This run uses the ASAP7 PDK with modified .lib files. The gates' delay, capacitance and power values were changed, so the results differ from those of the original ASAP7. The other PDK files (.lef, .gds, wire RC) are unchanged.

==> src/rtl/aes_pkg.sv <==
// rtl/aes_pkg.sv - shared AES constants, block type and sequencer state encodings
//
// Purpose: common definitions for the AES inverse-cipher control path.
// Ports:   none (package).
package aes_pkg;

    localparam int AES_NR256 = 14;
    localparam int AES_BLK_W = 128;

    typedef logic [AES_BLK_W-1:0] aes_block_t;

    // Sequencer states
    localparam logic [1:0] ST_IDLE  = 2'd0;
    localparam logic [1:0] ST_ROUND = 2'd1;
    localparam logic [1:0] ST_FINAL = 2'd2;
    localparam logic [1:0] ST_DONE  = 2'd3;

endpackage

==> src/rtl/aes_round_counter.sv <==
// rtl/aes_round_counter.sv - loadable down-counter with terminal flag for round sequencing
//
// Purpose: holds the current round-key index while rounds are being applied.
// Ports:
//   clk      in   clock, rising edge
//   rst      in   synchronous active-high reset (count -> 0)
//   load     in   load load_val this cycle (has priority over dec)
//   load_val in   W  value to load
//   dec      in   decrement by one this cycle
//   cnt      out  W  current count
//   at_one   out  count equals 1 (last full round before the final round)
module aes_round_counter #(
    parameter int W = 4
) (
    input  logic         clk,
    input  logic         rst,
    input  logic         load,
    input  logic [W-1:0] load_val,
    input  logic         dec,
    output logic [W-1:0] cnt,
    output logic         at_one
);

    always_ff @(posedge clk) begin
        if (rst) begin
            cnt <= '0;
        end else if (load) begin
            cnt <= load_val;
        end else if (dec) begin
            cnt <= cnt - 1'b1;
        end
    end

    assign at_one = (cnt == W'(1));

endmodule

==> src/rtl/aes_inv_round_ctrl.sv <==
// rtl/aes_inv_round_ctrl.sv - iterative AES inverse-cipher sequencer, one round per clock
//
// Purpose: owns the state register, round counter and handshakes; the inverse-round
// datapath and the expanded key store sit outside this block.
// Ports:
//   clk, rst            clock (rising edge), synchronous active-high reset
//   key_ready           key store holds a valid schedule
//   in_valid/in_ready   ciphertext handshake, in_data = ciphertext block
//   key_idx             round-key index to key store; round_key = its read data
//   rnd_state           state register to the datapath
//   rnd_last            final round: datapath skips inverse mixcolumns
//   rnd_result          datapath output for rnd_state/round_key
//   out_valid/out_ready plaintext handshake, out_data = plaintext block
//   busy                block in flight (accept until output handshake)
module aes_inv_round_ctrl
    import aes_pkg::*;
#(
    parameter int NR     = AES_NR256,
    parameter int KIDX_W = 4
) (
    input  logic                 clk,
    input  logic                 rst,
    input  logic                 key_ready,
    input  logic                 in_valid,
    output logic                 in_ready,
    input  logic [AES_BLK_W-1:0] in_data,
    output logic [KIDX_W-1:0]    key_idx,
    input  logic [AES_BLK_W-1:0] round_key,
    output logic [AES_BLK_W-1:0] rnd_state,
    output logic                 rnd_last,
    input  logic [AES_BLK_W-1:0] rnd_result,
    output logic                 out_valid,
    input  logic                 out_ready,
    output logic [AES_BLK_W-1:0] out_data,
    output logic                 busy
);

    logic [1:0]        fsm;
    aes_block_t        state_q;
    logic [KIDX_W-1:0] cnt;
    logic              cnt_one;
    logic              accept;

    // in_ready is forced low during the reset cycle itself
    assign in_ready = !rst && (fsm == ST_IDLE) && key_ready;
    assign accept   = in_valid && in_ready;

    aes_round_counter #(.W(KIDX_W)) u_cnt (
        .clk      (clk),
        .rst      (rst),
        .load     (accept),
        .load_val (KIDX_W'(NR - 1)),
        .dec      (fsm == ST_ROUND),
        .cnt      (cnt),
        .at_one   (cnt_one)
    );

    // IDLE presents the last round key so the initial AddRoundKey can be
    // folded into the accept cycle
    always_comb begin
        key_idx = '0;
        case (fsm)
            ST_IDLE:  key_idx = KIDX_W'(NR);
            ST_ROUND: key_idx = cnt;
            default:  key_idx = '0;
        endcase
    end

    always_ff @(posedge clk) begin
        if (rst) begin
            fsm     <= ST_IDLE;
            state_q <= '0;
        end else begin
            case (fsm)
                ST_IDLE: begin
                    if (accept) begin
                        state_q <= in_data ^ round_key;
                        fsm     <= ST_ROUND;
                    end
                end
                ST_ROUND: begin
                    state_q <= rnd_result;
                    if (cnt_one) begin
                        fsm <= ST_FINAL;
                    end
                end
                ST_FINAL: begin
                    state_q <= rnd_result;
                    fsm     <= ST_DONE;
                end
                default: begin
                    // DONE: hold the plaintext until the consumer takes it
                    if (out_ready) begin
                        fsm <= ST_IDLE;
                    end
                end
            endcase
        end
    end

    assign rnd_state = state_q;
    assign rnd_last  = (fsm == ST_FINAL);
    assign out_valid = (fsm == ST_DONE);
    assign out_data  = state_q;
    assign busy      = (fsm != ST_IDLE);

endmodule
==> config.mk <==
export PLATFORM = asap7
export DESIGN_NAME = aes_inv_round_ctrl
export DESIGN_NICKNAME = d
export VERILOG_FILES = /design/src/rtl/aes_pkg.sv /design/src/rtl/aes_round_counter.sv /design/src/rtl/aes_inv_round_ctrl.sv
export SDC_FILE = /design/constraint.sdc
export NUM_CORES = 1
export LEC_CHECK = 0
export ABC_AREA = 0
export BC_NLDM_LIB_FILES = /design/modified/asap7sc7p5t_AO_RVT_FF_nldm_211120.lib /design/modified/asap7sc7p5t_INVBUF_RVT_FF_nldm_220122.lib /design/modified/asap7sc7p5t_OA_RVT_FF_nldm_211120.lib /design/modified/asap7sc7p5t_SIMPLE_RVT_FF_nldm_211120.lib /design/modified/asap7sc7p5t_SEQ_RVT_FF_nldm_220123.lib
export BUFFER_PORTS_ARGS = -buffer_cell BUFx2_ASAP7_75t_R
export CAP_MARGIN = 20
export CORE_AREA = 0.8 0.8 21.3 21.5
export CORNER = BC
export DETAILED_ROUTE_END_ITERATION = 10
export DIE_AREA = 0 0 22.1 22.3
export GPL_TIMING_DRIVEN = 0
export PLACE_DENSITY = 0.69
export SLEW_MARGIN = 20
export SYNTH_ARGS = -nofsm -noshare
export SYNTH_HDL_FRONTEND = slang
export SYNTH_SLANG_ARGS = --single-unit
==> constraint.sdc <==
# times in ps, capacitances in fF
create_clock -name clk -period 160 [get_ports clk]
set_clock_uncertainty 5 [all_clocks]
set_input_delay 8 -clock clk [delete_from_list [all_inputs] [get_ports clk]]
set_output_delay 8 -clock clk [all_outputs]
set_load 2 [all_outputs]
==> asap7_excerpts/config.mk <==
# Some lines of asap7/config.mk
# A value set with ?= is a default, which the design's own settings replace.
export DONT_USE_CELLS          = *x1p*_ASAP7* *xp*_ASAP7*
export DONT_USE_CELLS          += SDF* ICG*
export MIN_ROUTING_LAYER       ?= M2
export MIN_CLK_ROUTING_LAYER   ?= M4
export MAX_ROUTING_LAYER       ?= M7
==> asap7_excerpts/tech.lef <==
# Some lines of asap7/lef/asap7_tech_1x_201209.lef
LAYER M2
  TYPE ROUTING ;
  DIRECTION HORIZONTAL ;
  WIDTH 0.018 ;
  PITCH 0.045 0.036 ;
END M2
LAYER M3
  TYPE ROUTING ;
  DIRECTION VERTICAL ;
  PITCH 0.036 ;
  WIDTH 0.018 ;
END M3
LAYER M4
  TYPE ROUTING ;
  DIRECTION HORIZONTAL ;
  PITCH 0.048 ;
  WIDTH 0.024 ;
END M4
LAYER M5
  TYPE ROUTING ;
  DIRECTION VERTICAL ;
  PITCH 0.048 ;
  WIDTH 0.024 ;
END M5
LAYER M6
  TYPE ROUTING ;
  DIRECTION HORIZONTAL ;
  PITCH 0.064 ;
  WIDTH 0.032 ;
END M6
LAYER M7
  TYPE ROUTING ;
  DIRECTION VERTICAL ;
  PITCH 0.064 ;
  WIDTH 0.032 ;
  TYPE ROUTING ;
  DIRECTION VERTICAL ;
END M7
# Some lines of asap7/lef/asap7sc7p5t_28_R_1x_220121a.lef
SITE asap7sc7p5t
  CLASS CORE ;
  SIZE 0.054 BY 0.270 ;
END asap7sc7p5t
==> asap7_excerpts/setRC.tcl <==
# Some lines of asap7/setRC.tcl
# kohm/um and fF/um, for estimates until the routed wires are extracted.
set_layer_rc -layer M2 -resistance 4.62311E-02 -capacitance 1.84542E-01
set_layer_rc -layer M3 -resistance 3.63251E-02 -capacitance 1.53955E-01
set_layer_rc -layer M4 -resistance 2.03083E-02 -capacitance 1.89434E-01
set_layer_rc -layer M5 -resistance 1.93005E-02 -capacitance 1.71593E-01
set_layer_rc -layer M6 -resistance 1.18619E-02 -capacitance 1.76146E-01
set_layer_rc -layer M7 -resistance 1.25311E-02 -capacitance 1.47030E-01
set_wire_rc -signal -resistance 3.23151E-02 -capacitance 1.73323E-01
set_wire_rc -clock -resistance 5.13971E-02 -capacitance 1.44549E-01
==> asap7_excerpts/modified/cells.lib <==
/* modified .lib (not the original values) */
/* Excerpt of the modified library that the flow read. Cells: for some kinds of gate, the type with
   the most total area after synthesis (run 1). It also covers part of the worst setup path after
   synthesis (run 1). Delay tables are given for some arcs of that path, cut to the rows and columns
   near its slews and loads. Where several tables fit an arc's edges, the slowest sets its delay;
   tables that set no delay on this path are left out. The other tables are samples, cut to their
   first index points. Units and nominal conditions, the same in each file, are given once. Other
   cells, attributes and tables are omitted. */
/* /design/modified/asap7sc7p5t_AO_RVT_FF_nldm_211120.lib (modified) */
library (asap7sc7p5t_AO_RVT_FF_nldm_211120) {
  delay_model : table_lookup;
  capacitive_load_unit (1,ff);
  leakage_power_unit : "1pW";
  time_unit : "1ps";
  voltage_unit : "1V";
  input_threshold_pct_fall : 50;
  input_threshold_pct_rise : 50;
  nom_voltage : 0.77;
  output_threshold_pct_fall : 50;
  output_threshold_pct_rise : 50;
  slew_lower_threshold_pct_fall : 10;
  slew_lower_threshold_pct_rise : 10;
  slew_upper_threshold_pct_fall : 90;
  slew_upper_threshold_pct_rise : 90;
  lu_table_template (delay_template_7x7_x1) {
    variable_1 : input_net_transition;
    variable_2 : total_output_net_capacitance;
  }
  cell (AO21x1_ASAP7_75t_R) {
    area : 0.08748;
    leakage_power () {
      value : 30.3456;
    }
    pin (Y) {
      direction : output;
      function : "(A1 * A2) + (B)";
      timing () {
        related_pin : "A1";
        timing_sense : positive_unate;
        timing_type : combinational;
        cell_rise (delay_template_7x7_x1) {
          index_1 ("5, 10");
          index_2 ("0.72, 1.44, 2.88");
          values ( \
            "10.9519, 12.9723, 16.5911", \
            "11.7317, 13.7554, 17.3694" \
          );
        }
      }
    }
    pin (A1) {
      direction : input;
      capacitance : 0.632408;
      rise_capacitance : 0.632408;
      fall_capacitance : 0.623829;
    }
    pin (A2) {
      direction : input;
      capacitance : 0.646856;
      rise_capacitance : 0.646856;
      fall_capacitance : 0.646681;
    }
    pin (B) {
      direction : input;
      capacitance : 0.647152;
      rise_capacitance : 0.639354;
      fall_capacitance : 0.647152;
    }
  }
}
/* /design/modified/asap7sc7p5t_INVBUF_RVT_FF_nldm_220122.lib (modified) */
library (asap7sc7p5t_INVBUF_RVT_FF_nldm_211120) {
  lu_table_template (delay_template_7x7_x1) {
    variable_1 : input_net_transition;
    variable_2 : total_output_net_capacitance;
  }
  cell (BUFx2_ASAP7_75t_R) {
    area : 0.0729;
    leakage_power () {
      value : 33.0519;
    }
    pin (Y) {
      direction : output;
      function : "A";
      timing () {
        related_pin : "A";
        timing_sense : positive_unate;
        timing_type : combinational;
        cell_rise (delay_template_7x7_x1) {
          index_1 ("5, 10, 20");
          index_2 ("5.76, 11.52");
          values ( \
            "13.6653, 19.1749", \
            "14.7577, 20.2663", \
            "16.6803, 22.1881" \
          );
        }
        cell_fall (delay_template_7x7_x1) {
          index_1 ("10, 20, 40");
          index_2 ("2.88, 5.76, 11.52, 23.04");
          values ( \
            "12.244, 14.9322, 19.8596, 29.4258", \
            "14.4694, 17.1595, 22.0569, 31.6179", \
            "17.9369, 20.7188, 25.6805, 35.2537" \
          );
        }
      }
    }
    pin (A) {
      direction : input;
      capacitance : 0.594353;
      rise_capacitance : 0.594353;
      fall_capacitance : 0.594007;
    }
  }
  cell (INVx1_ASAP7_75t_R) {
    area : 0.04374;
    leakage_power () {
      value : 23.1575;
    }
    pin (Y) {
      direction : output;
      function : "!A";
      timing () {
        related_pin : "A";
        timing_sense : negative_unate;
        timing_type : combinational;
        cell_rise (delay_template_7x7_x1) {
          index_1 ("5, 10");
          index_2 ("0.72, 1.44");
          values ( \
            "4.16993, 5.75549", \
            "5.35659, 7.10565" \
          );
        }
      }
    }
    pin (A) {
      direction : input;
      capacitance : 0.861482;
      rise_capacitance : 0.861434;
      fall_capacitance : 0.861482;
    }
  }
}
/* /design/modified/asap7sc7p5t_OA_RVT_FF_nldm_211120.lib (modified) */
library (asap7sc7p5t_OA_RVT_FF_nldm_211120) {
  lu_table_template (delay_template_7x7_x1) {
    variable_1 : input_net_transition;
    variable_2 : total_output_net_capacitance;
  }
  power_lut_template (power_template_7x7_x1) {
    variable_1 : input_transition_time;
    variable_2 : total_output_net_capacitance;
  }
  cell (OAI22x1_ASAP7_75t_R) {
    area : 0.1458;
    leakage_power () {
      value : 88.8577;
    }
    pin (Y) {
      direction : output;
      function : "(!A1 * !A2) + (!B1 * !B2)";
      timing () {
        related_pin : "B2";
        timing_sense : negative_unate;
        timing_type : combinational;
        when : "(A1 * A2 * !B1)";
        cell_rise (delay_template_7x7_x1) {
          index_1 ("10, 20, 40");
          index_2 ("0.72, 1.44");
          values ( \
            "6.23506, 7.3481", \
            "7.89585, 9.19344", \
            "10.2315, 11.9017" \
          );
        }
      }
      internal_power () {
        related_pin : "B2";
        when : "(!A1 * A2 * !B1)";
        rise_power (power_template_7x7_x1) {
          index_1 ("5, 10");
          index_2 ("0.72, 1.44, 2.88");
          values ( \
            "0.433519, 0.43467, 0.437432", \
            "0.42609, 0.426446, 0.431298" \
          );
        }
      }
    }
    pin (A1) {
      direction : input;
      capacitance : 1.22159;
      rise_capacitance : 1.20492;
      fall_capacitance : 1.22159;
    }
    pin (A2) {
      direction : input;
      capacitance : 1.36189;
      rise_capacitance : 1.36189;
      fall_capacitance : 1.36091;
    }
    pin (B1) {
      direction : input;
      capacitance : 1.12648;
      rise_capacitance : 1.12507;
      fall_capacitance : 1.12648;
    }
    pin (B2) {
      direction : input;
      capacitance : 1.27425;
      rise_capacitance : 1.27425;
      fall_capacitance : 1.25747;
    }
  }
}
/* /design/modified/asap7sc7p5t_SIMPLE_RVT_FF_nldm_211120.lib (modified) */
library (asap7sc7p5t_SIMPLE_RVT_FF_nldm_250407) {
  lu_table_template (delay_template_7x7) {
    variable_1 : input_net_transition;
    variable_2 : total_output_net_capacitance;
  }
  power_lut_template (power_template_7x7) {
    variable_1 : input_transition_time;
    variable_2 : total_output_net_capacitance;
  }
  cell (AND4x1_ASAP7_75t_R) {
    area : 0.10206;
    cell_leakage_power : 27.9905;
    leakage_power () {
      value : 27.9905;
    }
    pin (Y) {
      direction : output;
      function : "(A * B * C * D)";
      timing () {
        related_pin : "A";
        timing_sense : positive_unate;
        timing_type : combinational;
        cell_rise (delay_template_7x7) {
          index_1 ("5, 10");
          index_2 ("0.72, 1.44, 2.88");
          values ( \
            "20.557, 23.6732, 28.904", \
            "21.8073, 24.922, 30.1398" \
          );
        }
      }
    }
    pin (A) {
      direction : input;
      capacitance : 0.887747;
      rise_capacitance : 0.886124;
      fall_capacitance : 0.887747;
    }
    pin (B) {
      direction : input;
      capacitance : 0.82871;
      rise_capacitance : 0.82871;
      fall_capacitance : 0.814477;
    }
    pin (C) {
      direction : input;
      capacitance : 0.82635;
      rise_capacitance : 0.82635;
      fall_capacitance : 0.810853;
    }
    pin (D) {
      direction : input;
      capacitance : 0.850576;
      rise_capacitance : 0.850576;
      fall_capacitance : 0.834095;
    }
  }
  cell (NAND2x1_ASAP7_75t_R) {
    area : 0.08748;
    cell_leakage_power : 26.2882;
    leakage_power () {
      value : 26.2882;
    }
    pin (Y) {
      direction : output;
      function : "(!A) + (!B)";
      timing () {
        related_pin : "A";
        timing_sense : negative_unate;
        timing_type : combinational;
        cell_rise (delay_template_7x7) {
          index_1 ("5, 10, 20");
          index_2 ("0.72, 1.44, 2.88");
          values ( \
            "7.91004, 9.95234, 13.9223", \
            "9.58186, 11.6364, 15.6333", \
            "12.5402, 14.9847, 19.1393" \
          );
        }
      }
    }
    pin (A) {
      direction : input;
      capacitance : 0.971082;
      rise_capacitance : 0.971082;
      fall_capacitance : 0.940779;
    }
    pin (B) {
      direction : input;
      capacitance : 0.972495;
      rise_capacitance : 0.971046;
      fall_capacitance : 0.972495;
    }
  }
  cell (NOR2x1_ASAP7_75t_R) {
    area : 0.08748;
    cell_leakage_power : 30.7348;
    leakage_power () {
      value : 30.7348;
    }
    pin (Y) {
      direction : output;
      function : "(!A * !B)";
      timing () {
        related_pin : "A";
        timing_sense : negative_unate;
        timing_type : combinational;
        cell_fall (delay_template_7x7) {
          index_1 ("20, 40");
          index_2 ("5.76, 11.52, 23.04");
          values ( \
            "14.6986, 23.0192, 39.5912", \
            "18.5799, 27.039, 43.6225" \
          );
        }
      }
    }
    pin (A) {
      direction : input;
      capacitance : 1.35091;
      rise_capacitance : 1.30541;
      fall_capacitance : 1.35091;
    }
    pin (B) {
      direction : input;
      capacitance : 1.3692;
      rise_capacitance : 1.3692;
      fall_capacitance : 1.36677;
    }
  }
  cell (OR3x1_ASAP7_75t_R) {
    area : 0.08748;
    pin (Y) {
      direction : output;
      function : "(A) + (B) + (C)";
      timing () {
        related_pin : "B";
        timing_sense : positive_unate;
        timing_type : combinational;
        cell_fall (delay_template_7x7) {
          index_1 ("20, 40, 80");
          index_2 ("0.72, 1.44");
          values ( \
            "20.9016, 23.2784", \
            "24.1684, 26.6234", \
            "29.2457, 31.8209" \
          );
        }
      }
    }
    pin (A) {
      direction : input;
      capacitance : 0.640621;
      rise_capacitance : 0.640621;
      fall_capacitance : 0.639418;
    }
    pin (B) {
      direction : input;
      capacitance : 0.600923;
      rise_capacitance : 0.589431;
      fall_capacitance : 0.600923;
    }
    pin (C) {
      direction : input;
      capacitance : 0.633343;
      rise_capacitance : 0.6205;
      fall_capacitance : 0.633343;
    }
  }
  cell (OR4x2_ASAP7_75t_R) {
    area : 0.11664;
    cell_leakage_power : 65.5557;
    leakage_power () {
      value : 65.5557;
    }
    pin (Y) {
      direction : output;
      function : "(A) + (B) + (C) + (D)";
    }
    pin (A) {
      direction : input;
      capacitance : 0.643814;
      rise_capacitance : 0.643814;
      fall_capacitance : 0.642689;
    }
    pin (B) {
      direction : input;
      capacitance : 0.601691;
      rise_capacitance : 0.590228;
      fall_capacitance : 0.601691;
    }
    pin (C) {
      direction : input;
      capacitance : 0.599449;
      rise_capacitance : 0.587497;
      fall_capacitance : 0.599449;
    }
    pin (D) {
      direction : input;
      capacitance : 0.617121;
      rise_capacitance : 0.603693;
      fall_capacitance : 0.617121;
    }
  }
  cell (XNOR2x2_ASAP7_75t_R) {
    area : 0.16038;
    cell_leakage_power : 117.317;
    leakage_power () {
      value : 117.317;
    }
    pin (Y) {
      direction : output;
      function : "(A * B) + (!A * !B)";
      timing () {
        related_pin : "A";
        timing_sense : non_unate;
        timing_type : combinational;
        cell_rise (delay_template_7x7) {
          index_1 ("5, 10");
          index_2 ("1.44, 2.88");
          values ( \
            "22.1868, 24.6129", \
            "23.423, 25.8549" \
          );
        }
      }
      internal_power () {
        related_pin : "B";
        rise_power (power_template_7x7) {
          index_1 ("5, 10");
          index_2 ("1.44, 2.88, 5.76");
          values ( \
            "0.845632, 0.858977, 0.870302", \
            "0.837553, 0.8501, 0.862118" \
          );
        }
      }
    }
    pin (A) {
      direction : input;
      capacitance : 1.16882;
      rise_capacitance : 1.1619;
      fall_capacitance : 1.16882;
    }
    pin (B) {
      direction : input;
      capacitance : 1.09549;
      rise_capacitance : 1.09549;
      fall_capacitance : 0.991674;
    }
  }
}
/* /design/modified/asap7sc7p5t_SEQ_RVT_FF_nldm_220123.lib (modified) */
library (asap7sc7p5t_SEQ_RVT_FF_nldm_220123) {
  lu_table_template (delay_template_7x7) {
    variable_1 : input_net_transition;
    variable_2 : total_output_net_capacitance;
  }
  power_lut_template (passive_power_template_7x1) {
    variable_1 : input_transition_time;
  }
  cell (DFFHQNx1_ASAP7_75t_R) {
    area : 0.2916;
    leakage_power () {
      value : 81.3769;
    }
    pin (QN) {
      direction : output;
      function : "IQN";
      timing () {
        related_pin : "CLK";
        timing_sense : non_unate;
        timing_type : rising_edge;
        cell_rise (delay_template_7x7) {
          index_1 ("5, 10, 20");
          index_2 ("0.72, 1.44, 2.88");
          values ( \
            "28.6917, 31.5233, 36.153", \
            "30.0286, 32.8264, 37.4614", \
            "32.2079, 35.0412, 39.6701" \
          );
        }
      }
    }
    pin (CLK) {
      direction : input;
      capacitance : 0.584651;
      rise_capacitance : 0.579543;
      fall_capacitance : 0.584651;
      internal_power () {
        when : "(!D * !QN)";
        fall_power (passive_power_template_7x1) {
          index_1 ("5, 10, 20");
          values ( \
            "0.70804, 0.702325, 0.697238" \
          );
        }
      }
    }
    pin (D) {
      direction : input;
      capacitance : 0.695912;
      rise_capacitance : 0.695912;
      fall_capacitance : 0.693567;
    }
    ff (IQN,IQNN) {
      clocked_on : "CLK";
      next_state : "!D";
    }
  }
}
# results with the modified .lib
Word level (Yosys, flattened, before mapping)
Index checks and enable logic that the tools add are counted.
- add/subtract/negate cells: 1
- eq/ne operators: 6
- muxes and demuxes: 9
- bitwise logic cells: 1
- reductions and logical operators: 13
- operators with widths (kind ; number):
    128-bit case mux with 2 select lines ; 1
    128-bit 2-to-1 mux ; 1
    128-bit bitwise XOR ; 1
    4-bit 2-to-1 mux ; 2
    4-bit case mux with 2 select lines ; 1
    2-bit 2-to-1 mux ; 3
    2-bit case mux with 3 select lines ; 1
    2-bit nonzero test ; 3
    2-bit == test (second input constant) ; 2
    4-bit by 1-bit == test with 1-bit output (second input constant) ; 1
    2-bit != test (second input constant) ; 2
    4-bit nonzero test ; 1
    2-bit OR reduction ; 2
    4-bit by 1-bit subtractor with 4-bit output (second input constant) ; 1
    1-bit logical AND ; 3
    3-bit AND reduction ; 1
    2-bit by 1-bit == test with 1-bit output (second input constant) ; 1
    2-bit logical NOT ; 1
    2-bit AND reduction ; 1
    1-bit logical NOT ; 1
- flip-flop bits (word level): 134
- output and inout bits: 264
- logic and storage cells: 34

Logic depth before layout (Yosys ltp)
Gate-level depths: netlist (run 1).
- depth after elaboration: 6
- gate-level depth with buffers: 7
- gate-level depth less buffers: 5

By module
From an unflattened synthesis (run 1), not the netlist that was laid out.
- cell total of the unflattened synthesis: 1166
- area, all modules: 134.282 um^2
- modules (own cells, without submodules) (module ; times used ; cells an instance ; area an instance (um^2) ; seq. area each (um^2)):
    aes_inv_round_ctrl ; 1 ; 1139 ; 130.943 ; 37.908
    aes_round_counter ; 1 ; 27 ; 3.339 ; 1.166

Worst setup path before layout (run 1)
No wires, ideal clock.
- kind: register -> register
- start: reg fsm[1]
- end: reg state_q[72], in the netlist out_data[72]
- setup time: 13.0 ps
- data arrival time: 140.4 ps
- required time: 142.0 ps
- path slack: 1.5 ps
- stages on the path, launching flop included: 7
- path buffers: 3
- clock period less this slack: 158.5 ps
- path through: DFFHQNx1 BUFx2 NOR2x1 OR3x1 BUFx2 BUFx2 OAI22x1
- cells in the longest elaborated chain, start to end: 6
- elaborated cells on any way between the ends: 11
- classes of those cells: eq/ne: 3; mux: 1; reduce/logical: 7
- RTL lines (item ; RTL line ; RTL):
    start: declaration ; aes_inv_round_ctrl.sv:38 ; logic [1:0] fsm;
    start signal: assignment ; aes_inv_round_ctrl.sv:71 ; fsm <= ST_IDLE;
    start signal: assignment ; aes_inv_round_ctrl.sv:78 ; fsm <= ST_ROUND;
    start signal: assignment ; aes_inv_round_ctrl.sv:84 ; fsm <= ST_FINAL;
    2-bit logical NOT ; aes_inv_round_ctrl.sv:45, aes_inv_round_ctrl.sv:74 ;
    1-bit logical AND (2 in series) ; aes_inv_round_ctrl.sv:45 ; assign in_ready = !rst && (fsm == ST_IDLE) && key_ready;
    1-bit logical AND ; aes_inv_round_ctrl.sv:46 ; assign accept = in_valid && in_ready;
    2-bit != test (no source line) ; n/a ;
    2-bit AND reduction (no source line) ; n/a ;
    end signal: assignment ; aes_inv_round_ctrl.sv:77 ; state_q <= in_data ^ round_key;
    end signal: assignment ; aes_inv_round_ctrl.sv:82 ; state_q <= rnd_result;
    end signal: assignment ; aes_inv_round_ctrl.sv:88 ; state_q <= rnd_result;
    end: declaration ; aes_inv_round_ctrl.sv:39 ; aes_block_t state_q;
Parallel ways exist; a longest one is shown, timed or not.
A chain may end at the register's enable or synchronous reset.

Worst setup path in the final report (run 1)
- start: reg fsm[0]
- end: reg state_q[17], in the netlist out_data[17]
Same word-level chain as after synthesis.

Use of the excerpt's cells after synthesis (run 1)
- cells by type (cell type ; number ; area of all instances (um^2)):
    DFFHQNx1 ; 134 ; 39.074
    XNOR2x2 ; 131 ; 21.010
    OAI22x1 ; 128 ; 18.662
    BUFx2 ; 185 ; 13.486
    NOR2x1 ; 130 ; 11.372
    AO21x1 ; 128 ; 11.197
    INVx1 ; 136 ; 5.949
    NAND2x1 ; 3 ; 0.262
    AND4x1 ; 2 ; 0.204
    OR4x2 ; 1 ; 0.117
    OR3x1 ; 1 ; 0.087
    other types (11) ; 19 ; 2.085
    all cells ; 998 ; 123.507

Cell delays on the worst setup path before layout (run 1)
No wires, ideal clock.
- kind: register -> register
- launch clock arrival: 0.0 ps
- arc by arc (cell type ; arc ; edge in and out ; input slew (ps) ; fanout ; load (fF) ; cell delay (ps) ; arrival at the output (ps)):
    DFFHQNx1 ; CLK to QN ; rise to rise ; 0.0 ; 2 ; 2.12 ; 32.4 ; 32.4
    BUFx2 ; A to Y ; rise to rise ; 18.2 ; 10 ; 8.89 ; 19.3 ; 51.7
    NOR2x1 ; A to Y ; rise to fall ; 20.8 ; 5 ; 5.77 ; 14.9 ; 66.6
    OR3x1 ; B to Y ; fall to fall ; 21.1 ; 2 ; 1.19 ; 22.6 ; 89.2
    BUFx2 ; A to Y ; fall to fall ; 10.2 ; 10 ; 11.25 ; 19.7 ; 108.9
    BUFx2 ; A to Y ; fall to fall ; 21.7 ; 10 ; 12.57 ; 23.2 ; 132.1
    OAI22x1 ; B2 to Y ; fall to rise ; 24.0 ; 1 ; 0.70 ; 8.3 ; 140.4
- data arrival time: 140.4 ps
- required time: 142.0 ps
- path slack: 1.5 ps

# results with the modified .lib
==> flow_summary.ini, run 1 <==
[cells_and_area]
design_area_um2 = 242
final_cell_mix = 1,618 x BUFx2, 135 x INVx1, 134 x DFFHQNx1
layout.nets = 2878
area_growth_pct = 96.3
n_antenna_cell = 0
drive_gt1_frac = 0.732
layout_commonest_cell = BUFx2

[yosys]
ys_seq_area_frac = 0.316
syn_area_per_cell_um2 = 0.124
ys_types = 22
netlist_area_um2 = 124
synth_warnings = 1
syn_nets = 1387
ys_ff_latch = 134
synth_cells = 998

[timing]
fin_crit_sh = 0.984
slew_headroom = 0.868
finalHoldViolCount = 99
rsz0062_at_grt = true
fmax_mhz = 6350
setup_viol = 0
whs_ps = -10.5
worstMarginPinSlew_ps = 42.1
maxSlewViolCount = 0
min_period_ps = 157

[drt]
m3WireLength_um = 2730
drtAntennaViolNets = 0
vias = 16108
dr_wl_m4_um = 828
drt_iter0_markers = 224
post_drt_wl_per_cell_um = 2.13
m2Wirelength_um = 1800
wl_um = 5650
drc = 0
viasPerCell = 6.07
firstDrtPassIters = 5

[critical_path]
path_cells = BUFx3 -> AND2x4 -> BUFx3 -> BUFx3 -> BUFx4f -> NOR2x1 -> BUFx2 -> AO21x1 -> OAI22x1
rr_worst_depth = 9
cp.arrival_ps = 188
slowest_stage = DFFHQNx1
start_kind = flop
crit_top_cell = BUFx3
cpPeakStageDelay_ps = 30
worstSetupPathType = reg -> reg
crit_required_ps = 191
end_kind = flop
cp_max_fo = 10

[hold_path]
hp-class = in -> reg
whs_path_depth = 6

[global_routing]
grt_pass1_wl_um = 6760
grt_start_max_net_pins = 17
grt_use_total = 0.107
grt_pass1_vias = 13393
grt_overflow_total = 0

[placement]
gp_congestion = 0.611
dp_hpwl_um = 3500
dpl-instance-area_um2 = 175
io_buffers = 651

[die]
start_util = 0.294
rows = 76
die_h_um = 22.3
core_um2 = 420
die-area_um2 = 493
num_io_pins = 653
die_w_um = 22.1

[clock_tree]
htree_num_levels = 4
numClockSinks = 134
clock_latency_ps = 46
cts_tree = done
path_clk_slew_ps = 12
cts_buffer_depth = 2
numCtsBuffers = 17
cts-root-buf = BUFx4

[status]
violations = negative hold slack
status = finished, violations left

[pwr]
p_per_area_nw_per_um2 = 20100
power.leakage_nw = 72.5
ir_worst_vdd_v = 0.00759
post-layout-total-power_w = 0.00488

[run]
maxCapViolCount = 0
[state kept, by name, indices dropped and copies added (netlist names)]
register	count
fsm	2
u_cnt.cnt	4
out_data	128
[synthesized netlist by cell type]
cell type,count,share of area
BUFx2,185,0.11
INVx1,136,0.048
DFFHQNx1,134,0.32
XNOR2x2,131,0.17
NOR2x1,130,0.092
AO21x1,128,0.091
OAI22x1,128,0.15
OA21x2,5,0.0041
AOI21x1,3,0.0028
NAND2x1,3,0.0021
AND3x1,2,0.0014
AND4x1,2,0.0017
BUFx3,2,0.0014
AND2x4,1,0.0012
AND5x1,1,0.00094
AOI221x1,1,0.0017
INVx2,1,0.00047
OA211x2,1,0.00094
OAI21x1,1,0.00094
OR3x1,1,0.00071
OR4x2,1,0.00094
OR5x1,1,0.00094
[worst paths after layout]
kind	startpoint	end	slack [ps]
worst max-delay path	fsm[0]	out_data[17]	3
worst min-delay path	rnd_result[4]	out_data[4]	-10
worst min register to register	out_data[62]	out_data[62]	23
worst max register to register	fsm[0]	out_data[17]	3
[power by group]
| part | internal [W] | total (W) | switching, W |
|---|---|---|---|
| combinational | 0.000909 | 0.00207 | 0.00116 |
| sequential | 0.00147 | 0.00160 | 0.000135 |
| clock | 0.000551 | 0.00120 | 0.000653 |
| total | 0.00293 | 0.00488 | 0.00195 |
[critical path: cells and delay by family, from the launching register on]
family / cells / cell delay (ps)
AND/OR/NAND/NOR: 2 / 23
buffers and inverters: 5 / 64
AO/OA/AOI/OAI: 2 / 21
flip-flops: 1 / 30
[timing repair]
action | CTS | global route
setup buffers | 4 | 4
hold buffers | 370 | 444
pin swaps | 2 | 1
gates resized for setup | 20 | 29
endpoints found under the hold margin | 134 | 123
endpoints found under the setup margin | 121 | 116
[stage by stage]
stage,worst slack (ps),setup TNS [ps],util,std cells,hold slack [ps]
final,2.59,0,0.577,2654,-10.5
after global routing,-4.52,-135,0.577,2654,-11.4
after CTS,-1.11,-1.12,0.498,2207,-15.2
after detailed placement,-8.09,-728,0.418,1801,14.8
after global placement,-7.46,-654,0.418,1801,14.6
after floorplan,1.54,0,-,998,4.47
[routing by layer]
metal	global-route usage	share of wire	vias to the layer above
M3	0.213	0.48	1578
M7	0	0	-
M5	0.0400	0.053	4
M1	-	-	6076
M4	0.0509	0.15	326
M6	0	0	0
M2	0.222	0.32	8124
[area by class of cell]
class,count,area (um^2)
Buffer,187,14.7
Clock inverter,11,0.875
Inverter,137,6.02
Sequential cell,134,39.1
Clock buffer,21,5.12
Fill cell,1540,177
Multi-Input combinational cell,540,64.8
Timing Repair Buffer,1472,107
Tap cell,152,4.43
[cell families (layout without fill, tap and decap cells)]
group,count (synthesis),after routing,synth area share
buf+inv,324,1828,0.159
compound gates,267,267,0.252
simple gates,142,142,0.102
flops,134,134,0.316
xor+xnor,131,131,0.170
(Power assumes the default switching activity.)
==> run 2: changes to the inputs <==
--- a/config.mk
+++ b/config.mk
@@ -9,12 +9,14 @@
 export BC_NLDM_LIB_FILES = /design/modified/asap7sc7p5t_AO_RVT_FF_nldm_211120.lib /design/modified/asap7sc7p5t_INVBUF_RVT_FF_nldm_220122.lib /design/modified/asap7sc7p5t_OA_RVT_FF_nldm_211120.lib /design/modified/asap7sc7p5t_SIMPLE_RVT_FF_nldm_211120.lib /design/modified/asap7sc7p5t_SEQ_RVT_FF_nldm_220123.lib
 export BUFFER_PORTS_ARGS = -buffer_cell BUFx2_ASAP7_75t_R
 export CAP_MARGIN = 20
-export CORE_AREA = 0.8 0.8 21.3 21.5
+export CELL_PAD_IN_SITES_DETAIL_PLACEMENT = 1
+export CELL_PAD_IN_SITES_GLOBAL_PLACEMENT = 1
+export CORE_MARGIN = 0.75
+export CORE_UTILIZATION = 29
 export CORNER = BC
 export DETAILED_ROUTE_END_ITERATION = 10
-export DIE_AREA = 0 0 22.1 22.3
 export GPL_TIMING_DRIVEN = 0
-export PLACE_DENSITY = 0.69
+export PLACE_DENSITY = 0.87
 export SLEW_MARGIN = 20
 export SYNTH_ARGS = -nofsm -noshare
 export SYNTH_HDL_FRONTEND = slang
# results with the modified .lib
==> run 2 against run 1 <==
The run ends with negative hold slack, negative setup slack unresolved. Non-clock buffer count is 2 lower. Die area is 0.56% lower. Routed wire length is 36% higher. Via count is 7.3% higher. Critical path type unchanged.
==> flow_summary.ini, run 2 (synthesized netlist as in run 1, its figures left out) <==
[die]
start_util = 0.292
die-area_um2 = 490
num_io_pins = 653
core_um2 = 423
rows = 76
die_h_um = 22.1
die_w_um = 22.1

[placement]
dpl-instance-area_um2 = 175
io_buffers = 651
dp_hpwl_um = 3910
gp_congestion = 0.613
post-place-ws_ps = -14.8

[critical_path]
cp-startpoint = fsm[1]
path_buf_inv = 2
cpPeakStageDelay_ps = 35
slowest_stage = DFFHQNx1
worstSetupPathType = reg -> reg
crit_required_ps = 189
end_kind = flop
reg2reg_slack_ps = -8
path_delay_family = simple AND/OR/NAND/NOR gates
cp.arrival_ps = 196
cp_max_fo = 11
start_kind = flop
path_cells = AND2x4 -> OA21x2 -> OR3x1 -> BUFx6f -> BUFx4f -> OAI22x1
r2r-start = fsm[1]

[drt]
m2Wirelength_um = 2370
firstDrtPassIters = 6
viasPerCell = 6.52
post_drt_wl_per_cell_um = 2.91
vias = 17279
wl_um = 7710
drt_iter0_markers = 223
dr_wl_m4_um = 1030
drtAntennaViolNets = 0
m3WireLength_um = 3850
drc = 0

[cells_and_area]
n_antenna_cell = 0
utilization = 0.574
area_growth_pct = 96.8
largest_reg_flops = 128
layout.nets = 2876
final_cell_mix = 1,612 x BUFx2, 135 x INVx1, 134 x DFFHQNx1
design_area_um2 = 243
fillers = 3623
drive_gt1_frac = 0.732
multi_input_area_um2 = 64.8
regArea_um2 = 39.1
layout_commonest_cell = BUFx2

[global_routing]
grt_pass1_vias = 14498
grt_pass1_wl_um = 8290
grt_start_max_net_pins = 17
grt_overflow_total = 0
grt_use_total = 0.138

[timing]
maxSlewViolCount = 0
worstMarginPinSlew_ps = 41.5
whs_ps = -7.21
fin_setup_tns_ps = -61.6
slew_headroom = 0.870
rsz0062_at_grt = true
fmax_mhz = 5970
setup_viol = 25
min_period_ps = 168
fin_crit_sh = 1.05
finalHoldViolCount = 59
fin_ws_ps = -7.57

[clock_tree]
numClockSinks = 134
numCtsBuffers = 17
cts-root-buf = BUFx4
clock_latency_ps = 44
cts_buffer_depth = 2
path_clk_slew_ps = 11
htree_num_levels = 4
cts_tree = done

[hold_path]
hp-class = in -> reg
hold_start = rnd_result[78]

[pwr]
power_switching_w = 0.00207
p_clk_frac = 0.249
power.leakage_nw = 72.8
p_per_area_nw_per_um2 = 20800
combPwrFrac = 0.429
ir_worst_vdd_v = 0.00837
seq_power_share = 0.321
p_sw_frac = 0.410
internal_power_w = 0.00298

[run]
maxCapViolCount = 0

[status]
status = finished, violations left
violations = negative hold slack, negative setup slack
run 2: routing by layer:
metal | vias to the layer above | share of wire | track usage
M1 | 6072 | - | -
M3 | 1723 | 0.50 | 0.289
M7 | - | 0.00039 | 0
M2 | 9084 | 0.31 | 0.275
M6 | 2 | 0 | 0
M5 | 2 | 0.059 | 0.0463
M4 | 396 | 0.13 | 0.0609
run 2: worst paths after layout:
path / endpoint / cells past startpoint
max: out_data[44] / 6
min: out_data[78] / 6
max reg2reg: out_data[44] / 6
min reg2reg: out_data[1] / 1
run 2: final cells by class:
cell class,count,share of cell area
clock buffer,23,0.0231
inverter,137,0.0248
clock inverter,9,0.00312
multi-input combinational,540,0.267
tap,152,0.0182
sequential,134,0.161
timing repair buffer,1470,0.442
buffer,187,0.0618
run 2: power groups by stage:
stage	Clock [W]	Combinational (W)	Sequential [W]
2_1_floorplan	0	0.00109	0.00162
3_3_place_gp	0	0.00161	0.00163
3_5_place_dp	0	0.00163	0.00163
4_1_cts	0.00126	0.00181	0.00160
5_1_grt	0.00129	0.00223	0.00163
6_report	0.00126	0.00217	0.00162
run 2: tightest hold or removal path, delay by kind of cell:
kind | cells | cell delay (ps)
buffers and inverters | 3 | 25
AOI/OAI and AO/OA | 2 | 14
and+or+nand+nor | 1 | 4
run 2: metrics by stage:
stage | total power, W | cells | hold slack [ps]
floorplan | 0.00270 | 998 | 4.47
global placement | 0.00324 | 1801 | 14.4
detailed placement | 0.00326 | 1801 | 14.8
CTS | 0.00466 | 2205 | -14.6
global route | 0.00515 | 2652 | -8.53
finish | 0.00505 | 2652 | -7.21
run 2: repair_timing:
action                                 in CTS  in global routing
setup endpoints to repair                 121                129
endpoints found under the hold margin     134                121
cloned                                      0                  1
hold buffers                              369                443
gates resized for setup                    24                 41
pin swaps                                   0                 11
setup buffers                               3                  4
